## src/rtl/bcd_serial_add_ctrl_if.sv

```systemverilog
// Handshake and data bundle for the digit-serial BCD adder controller.
//   start  : request an addition (master -> slave)
//   a, b   : packed BCD operands, digit 0 in bits [3:0] (master -> slave)
//   cin    : carry into digit 0 (master -> slave)
//   busy   : addition in progress (slave -> master)
//   done   : one-cycle completion pulse (slave -> master)
//   s      : packed BCD sum (slave -> master)
//   cout   : carry out of the most significant digit (slave -> master)
//   err    : a latched operand digit was >9 (slave -> master)
interface bcd_serial_add_ctrl_if #(
    parameter int DIGITS = 3
);
    logic                  start;
    logic [4*DIGITS-1:0]   a;
    logic [4*DIGITS-1:0]   b;
    logic                  cin;
    logic                  busy;
    logic                  done;
    logic [4*DIGITS-1:0]   s;
    logic                  cout;
    logic                  err;

    modport master (
        output start, a, b, cin,
        input  busy, done, s, cout, err
    );

    modport slave (
        input  start, a, b, cin,
        output busy, done, s, cout, err
    );
endinterface

```

## src/rtl/bcd_serial_add_ctrl.sv

```systemverilog
// Digit-serial BCD adder controller. A single one-digit BCD add/correct
// stage is sequenced across DIGITS packed-BCD digits, least significant
// digit first, one digit per clock.
//   clk   : system clock, rising edge
//   rst_n : asynchronous active-low reset
//   bus   : slave side of bcd_serial_add_ctrl_if (start/a/b/cin in,
//           busy/done/s/cout/err out)
module bcd_serial_add_ctrl #(
    parameter int DIGITS = 3,
    parameter int IDXW   = 2
) (
    input  logic                    clk,
    input  logic                    rst_n,
    bcd_serial_add_ctrl_if.slave    bus
);
    localparam int          W    = 4 * DIGITS;
    localparam int unsigned LAST = DIGITS - 1;

    typedef enum logic [1:0] {
        IDLE = 2'd0,
        ADD  = 2'd1,
        DONE = 2'd2
    } state_t;

    state_t            state_q, state_d;
    logic [W-1:0]      a_q, a_d;
    logic [W-1:0]      b_q, b_d;
    logic [W-1:0]      s_q, s_d;
    logic [IDXW-1:0]   idx_q, idx_d;
    logic              carry_q, carry_d;
    logic              cout_q, cout_d;
    logic              err_q, err_d;

    logic [3:0]        a_dig;
    logic [3:0]        b_dig;
    logic [4:0]        p;
    logic [4:0]        q;
    logic              bad_digit;
    logic              last_digit;

    // Operand digit selected by the current index.
    always_comb begin
        a_dig = '0;
        b_dig = '0;
        for (int unsigned i = 0; i < DIGITS; i++) begin
            if (32'(idx_q) == i) begin
                a_dig = a_q[4*i +: 4];
                b_dig = b_q[4*i +: 4];
            end
        end
    end

    // One-digit BCD add with decimal correction; 5-bit truncating
    // arithmetic also applies to invalid (>9) digits.
    always_comb begin
        p = {1'b0, a_dig} + {1'b0, b_dig} + {4'b0000, carry_q};
        q = (p > 5'd9) ? (p + 5'd6) : p;
    end

    assign last_digit = (32'(idx_q) == LAST);

    // Any non-decimal digit on the incoming operands.
    always_comb begin
        bad_digit = 1'b0;
        for (int unsigned i = 0; i < DIGITS; i++) begin
            if (bus.a[4*i +: 4] > 4'd9) bad_digit = 1'b1;
            if (bus.b[4*i +: 4] > 4'd9) bad_digit = 1'b1;
        end
    end

    always_ff @(posedge clk or negedge rst_n) begin
        if (!rst_n) begin
            state_q <= IDLE;
            a_q     <= '0;
            b_q     <= '0;
            s_q     <= '0;
            idx_q   <= '0;
            carry_q <= 1'b0;
            cout_q  <= 1'b0;
            err_q   <= 1'b0;
        end else begin
            state_q <= state_d;
            a_q     <= a_d;
            b_q     <= b_d;
            s_q     <= s_d;
            idx_q   <= idx_d;
            carry_q <= carry_d;
            cout_q  <= cout_d;
            err_q   <= err_d;
        end
    end

    always_comb begin
        state_d = state_q;
        a_d     = a_q;
        b_d     = b_q;
        s_d     = s_q;
        idx_d   = idx_q;
        carry_d = carry_q;
        cout_d  = cout_q;
        err_d   = err_q;

        unique case (state_q)
            IDLE: begin
                if (bus.start) begin
                    a_d     = bus.a;
                    b_d     = bus.b;
                    carry_d = bus.cin;
                    idx_d   = '0;
                    err_d   = bad_digit;
                    s_d     = '0;
                    cout_d  = 1'b0;
                    state_d = ADD;
                end
            end
            ADD: begin
                for (int unsigned i = 0; i < DIGITS; i++) begin
                    if (32'(idx_q) == i) s_d[4*i +: 4] = q[3:0];
                end
                carry_d = q[4];
                if (last_digit) begin
                    // Index wraps to zero so it never leaves 0..DIGITS-1.
                    cout_d  = q[4];
                    idx_d   = '0;
                    state_d = DONE;
                end else begin
                    idx_d = idx_q + 1'b1;
                end
            end
            DONE: begin
                state_d = IDLE;
            end
            default: begin
                state_d = IDLE;
            end
        endcase
    end

    assign bus.busy = (state_q == ADD);
    assign bus.done = (state_q == DONE);
    assign bus.s    = s_q;
    assign bus.cout = cout_q;
    assign bus.err  = err_q;
endmodule
```

## src/flat_wrapper.sv

```systemverilog
// flat-port wrapper written by rule: the top's interface ports become plain ports
module bcd_serial_add_ctrl_flat 
#(
    parameter int DIGITS = 3,
    parameter int IDXW   = 2
)
  (clk, rst_n, bus_start, bus_a, bus_b, bus_cin, bus_busy, bus_done, bus_s, bus_cout, bus_err);
  bcd_serial_add_ctrl_if #(.DIGITS(DIGITS)) bus_i ();
  input  logic clk;
  input  logic rst_n;
  input wire logic [$bits(bus_i.start)-1:0] bus_start;
  input wire logic [$bits(bus_i.a)-1:0] bus_a;
  input wire logic [$bits(bus_i.b)-1:0] bus_b;
  input wire logic [$bits(bus_i.cin)-1:0] bus_cin;
  output wire logic [$bits(bus_i.busy)-1:0] bus_busy;
  output wire logic [$bits(bus_i.done)-1:0] bus_done;
  output wire logic [$bits(bus_i.s)-1:0] bus_s;
  output wire logic [$bits(bus_i.cout)-1:0] bus_cout;
  output wire logic [$bits(bus_i.err)-1:0] bus_err;
  assign bus_i.start = bus_start;
  assign bus_i.a = bus_a;
  assign bus_i.b = bus_b;
  assign bus_i.cin = bus_cin;
  assign bus_busy = bus_i.busy;
  assign bus_done = bus_i.done;
  assign bus_s = bus_i.s;
  assign bus_cout = bus_i.cout;
  assign bus_err = bus_i.err;
  bcd_serial_add_ctrl #(.DIGITS(DIGITS), .IDXW(IDXW)) u_core (.clk(clk), .rst_n(rst_n), .bus(bus_i));
endmodule
```

## config.mk

```make
export PLATFORM = ihp-sg13g2
export DESIGN_NAME = bcd_serial_add_ctrl_flat
export DESIGN_NICKNAME = d
export VERILOG_FILES = /design/src/rtl/bcd_serial_add_ctrl_if.sv /design/src/rtl/bcd_serial_add_ctrl.sv /design/src/flat_wrapper.sv
export SDC_FILE = /design/constraint.sdc
export NUM_CORES = 1
export LEC_CHECK = 0
export BUFFER_PORTS_ARGS = -buffer_cell sg13g2_buf_2
export CORE_MARGIN = 20
export CORE_UTILIZATION = 47
export DETAILED_ROUTE_END_ITERATION = 8
export PLACE_DENSITY = 0.83
export SYNTH_ARGS = -nofsm -noshare
export SYNTH_HDL_FRONTEND = slang
export SYNTH_SLANG_ARGS = --single-unit
```

## constraint.sdc

```tcl
create_clock -name clk -period 1.5 [get_ports clk]
set_input_delay 0.075 -clock clk [delete_from_list [all_inputs] [get_ports clk]]
set_output_delay 0.075 -clock clk [all_outputs]
set_load 0.02 [all_outputs]
```

# Word-level counts from Yosys, hierarchy flattened
# Cells that the tools add are included.
[word_totals]
word_cells = 67
ff_bits = 43
[classes]
eq_ne = 8
muxes = 29
add_sub_neg = 4
magnitude_cmp = 7
reduce_logical = 9
[op_table]
columns = ["op", "count"]
rows = [
  ["2-to-1 mux 4 bit", 9],
  ["> comparator 4 bit, second input constant", 6],
  ["one-hot mux 12 bit (2 select lines)", 1],
  ["2-to-1 mux 12 bit", 1],
  ["2-to-1 mux 1 bit", 9],
  ["AND reduction 3 bit", 3],
  ["2-to-1 mux 2 bit", 4],
  ["one-hot mux 2 bit (2 select lines)", 2],
  ["!= test 2 x 1 -> 1 bit, second input constant", 3],
  ["AND reduction 2 bit", 3],
  ["adder 4 x 4 -> 5 bit", 1],
  ["adder 5 x 1 -> 5 bit", 1],
  ["adder 5 x 3 -> 5 bit, second input constant", 1],
  ["> comparator 5 x 4 -> 1 bit, second input constant", 1],
  ["2-to-1 mux 5 bit", 1],
  ["== test 2 x 1 -> 1 bit, second input constant", 2],
  ["== test 2 bit, second input constant", 2],
  ["logical NOT 2 bit", 2],
  ["one-hot mux 1 bit (2 select lines)", 2],
  ["adder 2 x 1 -> 2 bit, second input constant", 1],
  ["!= test 2 bit, second input constant", 1],
  ["nonzero test 2 bit", 1],
]

# Longest topological paths before layout
# Gate-level depths: netlist (run 1).
[logic_depth]
depth_word = 10
depth_mapped = 11
ltp_nobuf = 8

# Least setup slack after synthesis (run 1)
# OpenSTA, ideal clock, no wires.
[synth_timing]
kind = "register to register"
start = "register u_core.idx_q[0]"
end = "register u_core.s_q[11] (netlist: u_core.bus.s[11])"
path_buffers = 2
path_stages_with_launch = 10
arrival_time_ns = 1.427
path_slack_ns = -0.046
setup_ns = 0.119
cell_sequence = "dfrbpq_1 buf_16 buf_16 mux2_1 a22oi_1 xor2_1 a221oi_1 a21o_1 a221oi_1 mux2_1"
[synth_between]
elab_chain_cells = 10
[synth_lines]
columns = ["element", "line_no", "text"]
rows = [
  ["start, declared", "bcd_serial_add_ctrl.sv:29", "logic [IDXW-1:0] idx_q, idx_d;"],
  ["start signal, assigned", "bcd_serial_add_ctrl.sv:86", "idx_q <= idx_d;"],
  ["logical NOT 2 bit", "bcd_serial_add_ctrl.sv:46", "if (32'(idx_q) == i) begin"],
  ["2-to-1 mux 4 bit (3 in series)", "bcd_serial_add_ctrl.sv:46", ""],
  ["adder 4 x 4 -> 5 bit", "bcd_serial_add_ctrl.sv:56", "p = {1'b0, a_dig} + {1'b0, b_dig} + {4'b0000, carry_q};"],
  ["adder 5 x 1 -> 5 bit", "bcd_serial_add_ctrl.sv:56", ""],
  ["adder 5 x 3 -> 5 bit / > comparator 5 x 4 -> 1 bit (equally long branches)", "bcd_serial_add_ctrl.sv:57", "q = (p > 5'd9) ? (p + 5'd6) : p;"],
  ["2-to-1 mux 5 bit", "bcd_serial_add_ctrl.sv:57", ""],
  ["2-to-1 mux 4 bit", "bcd_serial_add_ctrl.sv:118", "if (32'(idx_q) == i) s_d[4*i +: 4] = q[3:0];"],
  ["one-hot mux 12 bit (2 select lines)", "bcd_serial_add_ctrl.sv:103", "unique case (state_q)"],
  ["end signal, assigned", "bcd_serial_add_ctrl.sv:76", "s_q <= '0;"],
  ["end signal, assigned", "bcd_serial_add_ctrl.sv:85", "s_q <= s_d;"],
  ["end, declared", "bcd_serial_add_ctrl.sv:28", "logic [W-1:0] s_q, s_d;"],
]
# Several ways; a longest one is shown, not always the timed one. The select of a mux whose other input is x is not followed.
# A chain may end at the register's enable or synchronous reset.

# Final worst setup path (run 1)
[layout_timing]
start = "register u_core.idx_q[1]"
end = "register u_core.s_q[5] (netlist: u_core.bus.s[5])"
# Same word-level chain as after synthesis.

==> metrics.cfg, run 1 <==
[run_status]
status = finished, violations left
violations = negative setup slack

[sta]
fin_crit_ns = 1.66
drv_fanout = 0
clock_skew_ns = 0.00769
max_slew_margin_pct = 90.2
tightest_slew_ns = 0.245
finalSetupViolations = 11
max_freq_mhz = 604
post-route-period-util_pct = 110
hold_viol_final = 0
slew_violations = 0
whs_ns = 0.0381
fin_ws_ns = -0.155
rsz0062_at_grt = yes

[layout]
diodes = 0
layout.nets = 383
layout_commonest_cell = buf_2
most-common-layout-cells = buf_2 (60), buf_1 (57), dfrbpq_1 (42), mux2_1 (38), o21ai_1 (21)
stdcell_area_sq_mm = 0.00548
final_layout_size_suffix_gt1_share_pct = 25.6
final_cells = 360
synthToLayoutAreaGrowth_pct = 20.5

[place]
numPortBuffers = 43
place_area_sq_mm = 0.00513
hpwlAfterDp_microns = 6600
numPlacedInstances = 329
gp_congestion = 0.527

[floorplan]
die_h_microns = 138
io-pin-count = 44
core_sq_mm = 0.00925
die_x_microns = 138
start_util_pct = 49.1
taps = 0
core.rowCount = 25
die-area_sq_mm = 0.0191

[cts]
clock-sinks = 43
hold_buffers = 0
cts_tree = done
clk_pin_slew_ns = 0.04
clock_latency_ns = 0.23
numCtsBuffers = 9
clockRootBuffer = buf_4
clk_path_buf_depth = 2
htreeDepth = 3

[critical_path]
critPathRequiredTime_ns = 1.60
critPathCaptureType = register
worstSetupPathType = reg2reg
worstPathArrival_ns = 1.76
cp-start-kind = register
cp_max_fo = 8

[detailed_routing]
drc = 0
wl_per_cell_microns = 22.8
num_vias = 2141
dr.pass1.iters = 4
drtIter0Drc = 116
ant_nets = 0
wirelength_microns = 8200
via_per_inst = 5.95

[worst_hold_path]
hold_class = in2reg

[synth]
synth_area_leaders = dfrbpq_1 (46%), mux2_1 (15%), o21ai_1 (4.2%), nor2_1 (2.4%), a22oi_1 (2.4%)
yosysTopAreaCell = dfrbpq_1
synth_cells = 240
synthesis.area_sq_mm = 0.00455
yosys.area.top_type_share_pct = 46.3
yosysWarnings = 1
ys_seq_elements = 43
synth_cell_type_count = 34
synthesis.nets = 268
syn_avg_cell_area_sq_um = 18.9
synth.yosys.seq_area_share_pct = 46.3

[flow_run]
maxCapViolCount = 0

[global_route]
grt_pass1_wl_microns = 12900
grt_pass1_vias = 2146
groute.usage.overall_pct = 5.93
antenna_found_initial = 0
grt_overflow = 0
grt_max_degree = 9

-- routing by layer --
| layer | vias to the layer above | part of all wire [%] | wire length [microns] | track usage [%] |
|---|---|---|---|---|
| Metal5 | - | 0 | 0 | 0 |
| Metal4 | 0 | 3.6 | 292 | 0 |
| Metal3 | 47 | 46 | 3800 | 9.61 |
| Metal2 | 954 | 50 | 4100 | 14.7 |
| Metal1 | 1140 | - | - | - |
-- through the flow --
stage | util (%) | setup WS, ns | setup TNS, ns
3_3_place_gp | 55.5 | -0.115 | -0.821
4_1_cts | 59.0 | -0.116 | -1.26
6_report | 59.2 | -0.155 | -1.38
3_5_place_dp | 55.5 | -0.166 | -1.34
5_1_grt | 59.2 | -0.300 | -3.06
2_1_floorplan | - | -0.00499 | -0.0180
-- sequential cells by signal, summed over array words and instances (netlist names) --
| register | cells |
|---|---|
| u_core.bus.cout | 1 |
| u_core.bus.err | 1 |
| u_core.bus.s | 12 |
| u_core.idx_q | 2 |
| u_core.a_q | 12 |
| u_core.carry_q | 1 |
| u_core.b_q | 12 |
| u_core.state_q | 2 |
-- synthesized netlist by cell type --
cell type,count
inv_1,8
and2_2,1
nor2_1,15
a21o_1,8
o21ai_1,21
nand2_2,1
a221oi_1,7
a21o_2,1
buf_8,2
nor2b_2,1
and3_2,1
and2_1,4
a21oi_2,2
mux2_2,4
buf_1,3
buf_16,2
nand2_1,12
a21oi_1,6
nand2b_1,1
nand3_1,7
nand2b_2,1
and4_1,2
a22oi_1,10
or3_2,1
xor2_1,2
mux2_1,38
buf_4,7
nand4_1,6
nor2b_1,6
dfrbpq_1,43
nand3b_1,6
nor3_1,4
xnor2_1,6
inv_2,1
-- what timing repair did --
item,4_1_cts,5_1_grt
setup buffers,15,5
gates resized for setup,9,4
endpoints found under the setup margin,11,14
pin swaps,10,14
-- cell families after synthesis --
family | synth area share, %
AND/OR/NAND/NOR | 14.1
AO/OA/AOI/OAI | 13.2
flip-flops | 46.3
multiplexers | 16.9
buffers and inverters | 6.86
XOR/XNOR | 2.55
-- worst max-delay path, stage by stage (launching register included) --
cell	delay, ns
dfrbpq_1	0.18
nor2b_2	0.15
buf_1	0.10
buf_4	0.11
a22oi_1	0.07
buf_2	0.12
buf_1	0.08
nor2_1	0.07
o21ai_1	0.08
a221oi_1	0.22
a21oi_2	0.08
buf_1	0.09
o21ai_1	0.09
nand3_1	0.09
-- worst paths after layout --
path	startpoint	end	slack, ns	cells after the start
worst max-delay path	u_core.idx_q[1]	u_core.bus.s[5]	-0.16	13
worst min-delay path	bus_a[0]	u_core.a_q[0]	0.04	2
worst max register to register	u_core.idx_q[1]	u_core.bus.s[5]	-0.16	13
worst min register to register	u_core.bus.cout	u_core.bus.cout	0.29	2
max in group asynchronous	rst_n	u_core.a_q[4]	0.92	3
min in group asynchronous	rst_n	u_core.b_q[6]	0.11	1
-- final cells by class --
| cell class | count | area, sq um |
|---|---|---|
| clock buffer | 11 | 145 |
| clock inverter | 5 | 27.2 |
| fill | 502 | 3770 |
| inverter | 9 | 50.8 |
| multi-input combinational | 174 | 2150 |
| sequential | 43 | 2110 |
| timing repair buffer | 118 | 996 |
Power of run 1 is left out: the tool's default activity adds up to more than one toggle a clock period on the data nets, which glitch-free logic cannot reach.
==> run 2, diff against run 1 <==
CORE_UTILIZATION = 50   (was 47)
PLACE_DENSITY = 0.76   (was 0.83)
==> run 2 against run 1 <==
The run still ends with negative setup slack unresolved. Worst setup slack got worse by 0.040 ns. Sequential share of layout area decreased by 0.64 points. Core utilization increased by 5.5 points. Die area decreased by 4.3%. Critical path depth decreased by 2. Non-clock buffer count increased by 6. Largest cell class unchanged. Worst hold slack got worse by 0.010 ns. Via count increased by 0.79%. Sequential cell count unchanged. Highest routed layer unchanged. Wire length increased by 2.8%. Register-to-register slack got worse by 0.04 ns. Global-route usage increased by 0.61 points.
==> metrics.cfg, run 2 (synthesized netlist as in run 1, its figures left out) <==
[detailed_routing]
wl_per_cell_microns = 23.0
num_vias = 2158
wirelength_microns = 8430
drc = 0
dr.pass1.iters = 4
drtIter0Drc = 130
via_per_inst = 5.90
ant_nets = 0

[layout]
final_cells = 366
layout_commonest_cell = buf_1
most-common-layout-cells = buf_1 (66), buf_2 (53), dfrbpq_1 (41), mux2_1 (38), o21ai_1 (21)
fillers = 443
final_layout_size_suffix_gt1_share_pct = 24.0
layout.nets = 389
diodes = 0
synthToLayoutAreaGrowth_pct = 22.7
fin_util_pct = 64.7

[run_status]
status = finished, violations left
violations = negative setup slack

[cts]
clk_path_buf_depth = 2
clock-sinks = 43
htreeDepth = 3
clk_pin_slew_ns = 0.05
numCtsBuffers = 9
hold_buffers = 0
clockRootBuffer = buf_4
cts_tree = done
clock_latency_ns = 0.23

[critical_path]
path_cells = nor2b_2 -> a22oi_1 -> a221oi_1 -> buf_2 -> buf_2 -> buf_1 -> nand2_1 -> a221oi_1 -> a21o_1 -> a221oi_1 -> mux2_1
rr_worst_depth = 11
worstPathArrival_ns = 1.81
crit_slowest_cell = dfrbpq_2
worst-path-buf-inv = 3
cp-start-kind = register
worstSetupPathType = reg2reg
slowest_delay_ns = 0.19
critPathCaptureType = register
path_depth = 11
cp_max_fo = 7
path_delay_family = compound AO/OA/AOI/OAI gates
crit_top_cell = a221oi_1
critPathRequiredTime_ns = 1.62

[global_route]
groute.usage.overall_pct = 6.54
grt_max_degree = 9
grt_pass1_vias = 2207
grt_overflow = 0
antenna_found_initial = 0
grt_pass1_wl_microns = 13200

[floorplan]
io-pin-count = 44
core.rowCount = 24
start_util_pct = 52.7
die-area_sq_mm = 0.0183
die_h_microns = 135
die_x_microns = 135
core_sq_mm = 0.00862
taps = 0

[sta]
max_freq_mhz = 590
slew_violations = 0
fin_crit_ns = 1.70
hold_viol_final = 0
post-route-period-util_pct = 113
drv_fanout = 0
whs_ns = 0.0279
finalSetupViolations = 11
max_slew_margin_pct = 89.4
rsz0062_at_grt = yes
clock_skew_ns = 0.00567
fin_ws_ns = -0.196
tightest_slew_ns = 0.266

[place]
gp_congestion = 0.523
numPlacedInstances = 327
place_ws_ns = -0.161
hpwlAfterDp_microns = 6470
numPortBuffers = 43

[flow_run]
maxCapViolCount = 0

[worst_hold_path]
hold_class = in2reg
worstHoldPathCells = 2

[run 2: through the flow]
| stage | setup TNS (ns) | instance area, sq um |
|---|---|---|
| 2_1_floorplan | -0.0180 | 4550 |
| 3_3_place_gp | -0.788 | 5180 |
| 3_5_place_dp | -1.40 | 5180 |
| 4_1_cts | -0.884 | 5460 |
| 5_1_grt | -2.67 | 5580 |
| 6_report | -1.63 | 5580 |
[run 2: layout make-up]
type | count | area (sq um) | share of cell area (%)
repair buffers | 124 | 1100 | 19.7
clock buffers | 11 | 145 | 2.60
flip-flops and latches | 43 | 2110 | 37.8
inverters | 9 | 50.8 | 0.911
multi-input cells | 174 | 2140 | 38.4
clock inverters | 5 | 27.2 | 0.488
[run 2: worst paths after layout]
kind	start	end	slack, ns
min in group asynchronous	rst_n	u_core.b_q[9]	0.09
worst min-delay path	bus_a[4]	u_core.a_q[4]	0.03
worst max register to register	u_core.idx_q[1]	u_core.bus.s[3]	-0.20
worst max-delay path	u_core.idx_q[1]	u_core.bus.s[3]	-0.20
worst min register to register	u_core.bus.cout	u_core.bus.cout	0.29
max in group asynchronous	rst_n	u_core.bus.s[7]	1.12
[run 2: routing by layer]
layer | up-vias | share of wire (%) | wire length (microns) | track usage [%]
Metal1 | 1159 | - | - | -
Metal5 | - | 0 | 0 | 0
Metal3 | 48 | 46 | 3840 | 10.6
Metal2 | 951 | 51 | 4270 | 16.2
Metal4 | 0 | 3.8 | 318 | 0
[run 2: what timing repair did]
item	4_1_cts	5_1_grt
setup buffers	13	10
gates cloned	0	0
gates resized for setup	6	3
pin swaps	23	8
endpoints found under the setup margin	11	11
Power of run 2 is left out for the same reason.
==> run 3, diff against run 2 <==
CELL_PAD_IN_SITES_DETAIL_PLACEMENT = 1   (was default)
CELL_PAD_IN_SITES_GLOBAL_PLACEMENT = 2   (was default)
CORE_UTILIZATION = 35   (was 50)
PLACE_DENSITY = default   (was 0.76)
PLACE_DENSITY_LB_ADDON = 0.1   (was default)
==> run 3 against run 2 <==
The run still ends with negative setup slack unresolved. Core utilization down 20 points. Count of clock-buffer cells in the layout down 2. Worst hold slack better by 0.0042 ns. Final cell count up 0.27%. Via count down 1.9%. Fmax down 3.3%. Critical path depth up 1.
==> metrics.cfg, run 3 (synthesized netlist as in run 1, its figures left out) <==
[layout]
diodes = 0
stdcell_area_sq_mm = 0.00556
final_layout_size_suffix_gt1_share_pct = 24.0
layout_commonest_cell = buf_1
fillers = 875
layout.nets = 392
synthToLayoutAreaGrowth_pct = 22.4
most-common-layout-cells = buf_1 (64), buf_2 (59), dfrbpq_1 (42), mux2_1 (38), o21ai_1 (21)

[cts]
hold_buffers = 0
htreeDepth = 3
clockRootBuffer = buf_4
numCtsBuffers = 9
cts_tree = done
clk_path_buf_depth = 2
clock_latency_ns = 0.23
clk_pin_slew_ns = 0.05
clock-sinks = 43

[critical_path]
worstSetupPathType = reg2reg
regToRegEndpoint = u_core.bus.s[7]
rr_worst_depth = 12
cp_max_fo = 8
reg2reg_slack_ns = -0.25
rr_startpoint = u_core.idx_q[0]
critPathCaptureType = register
critPathRequiredTime_ns = 1.61
cp-startpoint = u_core.idx_q[0]
cp-start-kind = register
worstPathArrival_ns = 1.87

[detailed_routing]
num_vias = 2117
wirelength_microns = 9790
dr.pass1.iters = 4
drtIter0Drc = 53
wl_per_cell_microns = 26.7
drc = 0
via_per_inst = 5.77
ant_nets = 0

[run_status]
status = finished, violations left
violations = negative setup slack

[sta]
fin_crit_ns = 1.75
slew_violations = 0
fin_ws_ns = -0.253
post-route-period-util_pct = 117
rsz0062_at_grt = yes
tightest_slew_ns = 0.276
max_freq_mhz = 570
finalSetupViolations = 11
drv_fanout = 0
clock_skew_ns = 0.00542
hold_viol_final = 0
max_slew_margin_pct = 89.0
whs_ns = 0.0320

[place]
gp_congestion = 0.486
place_area_sq_mm = 0.00526
numPortBuffers = 43
hpwlAfterDp_microns = 8010

[floorplan]
taps = 0
die-area_sq_mm = 0.0237
core_sq_mm = 0.0125
io-pin-count = 44
die_h_microns = 154
die_x_microns = 154
core.rowCount = 29
start_util_pct = 36.5

[global_route]
groute.usage.overall_pct = 5.66
antenna_found_initial = 0
grt_pass1_wl_microns = 15100
grt_overflow = 0
grt_max_degree = 9
grt_pass1_vias = 2326

[flow_run]
maxCapViolCount = 0

[worst_hold_path]
hold_class = in2reg
hp-start = bus_b[8]
holdPathEnd = u_core.b_q[8]
worstHoldPathCells = 2

## run 3: changes by cell type in the layout (fill, tap and decap cells not counted), sizes merged
cell  before  now
buf      135  136
## run 3: worst max path at each step
| stage | cells past startpoint | end | slack, ns |
|---|---|---|---|
| global route | 11 | u_core.bus.s[6] | -0.39 |
| detailed placement | 11 | u_core.bus.s[7] | -0.24 |
| global placement | 10 | u_core.carry_q | -0.22 |
| finish | 12 | u_core.bus.s[7] | -0.25 |
| floorplan | 11 | u_core.bus.s[2] | -0.005 |
| CTS | 11 | u_core.bus.s[7] | -0.23 |
## run 3: through the flow
step                setup slack, ns  cells  TNS (ns)  util, %
global route                 -0.390    367     -3.95     44.6
global placement             -0.222    337     -2.09     42.2
finish                       -0.253    367     -2.42     44.6
detailed placement           -0.244    337     -2.33     42.2
floorplan                  -0.00499    240   -0.0180        -
CTS                          -0.235    356     -2.24     43.9
## run 3: what timing repair did
action	4_1_cts	5_1_grt
resized for setup	4	3
pin swaps	13	11
setup buffers	5	11
endpoints found under the setup margin	11	11
## run 3: worst max-delay path, cell delays in order, from the launching register on
cell and delay [ns]:
dfrbpq_2 0.21, buf_1 0.08, mux2_1 0.15, a22oi_1 0.09, a221oi_1 0.24, buf_8 0.15
buf_16 0.07, o21ai_1 0.05, and3_2 0.12, a21o_1 0.12, a221oi_1 0.14, buf_2 0.13
mux2_1 0.10
## run 3: area by class of cell
class | instances | area (sq um) | share of cell area (%)
multi-input cells | 174 | 2130 | 38.3
clock inverters | 5 | 27.2 | 0.489
clock buffers | 9 | 131 | 2.35
inverters | 9 | 50.8 | 0.913
flip-flops and latches | 43 | 2110 | 37.9
repair buffers | 127 | 1120 | 20.1
## run 3: per-layer routing
metal   vias up  GRT usage (%)  wire length (microns)
Metal1     1155              -                      -
Metal2      953           14.2                   5480
Metal3        9           9.09                   4280
Metal4        0              0                     34
Metal5        -              0                      0
Power of run 3 is left out for the same reason.
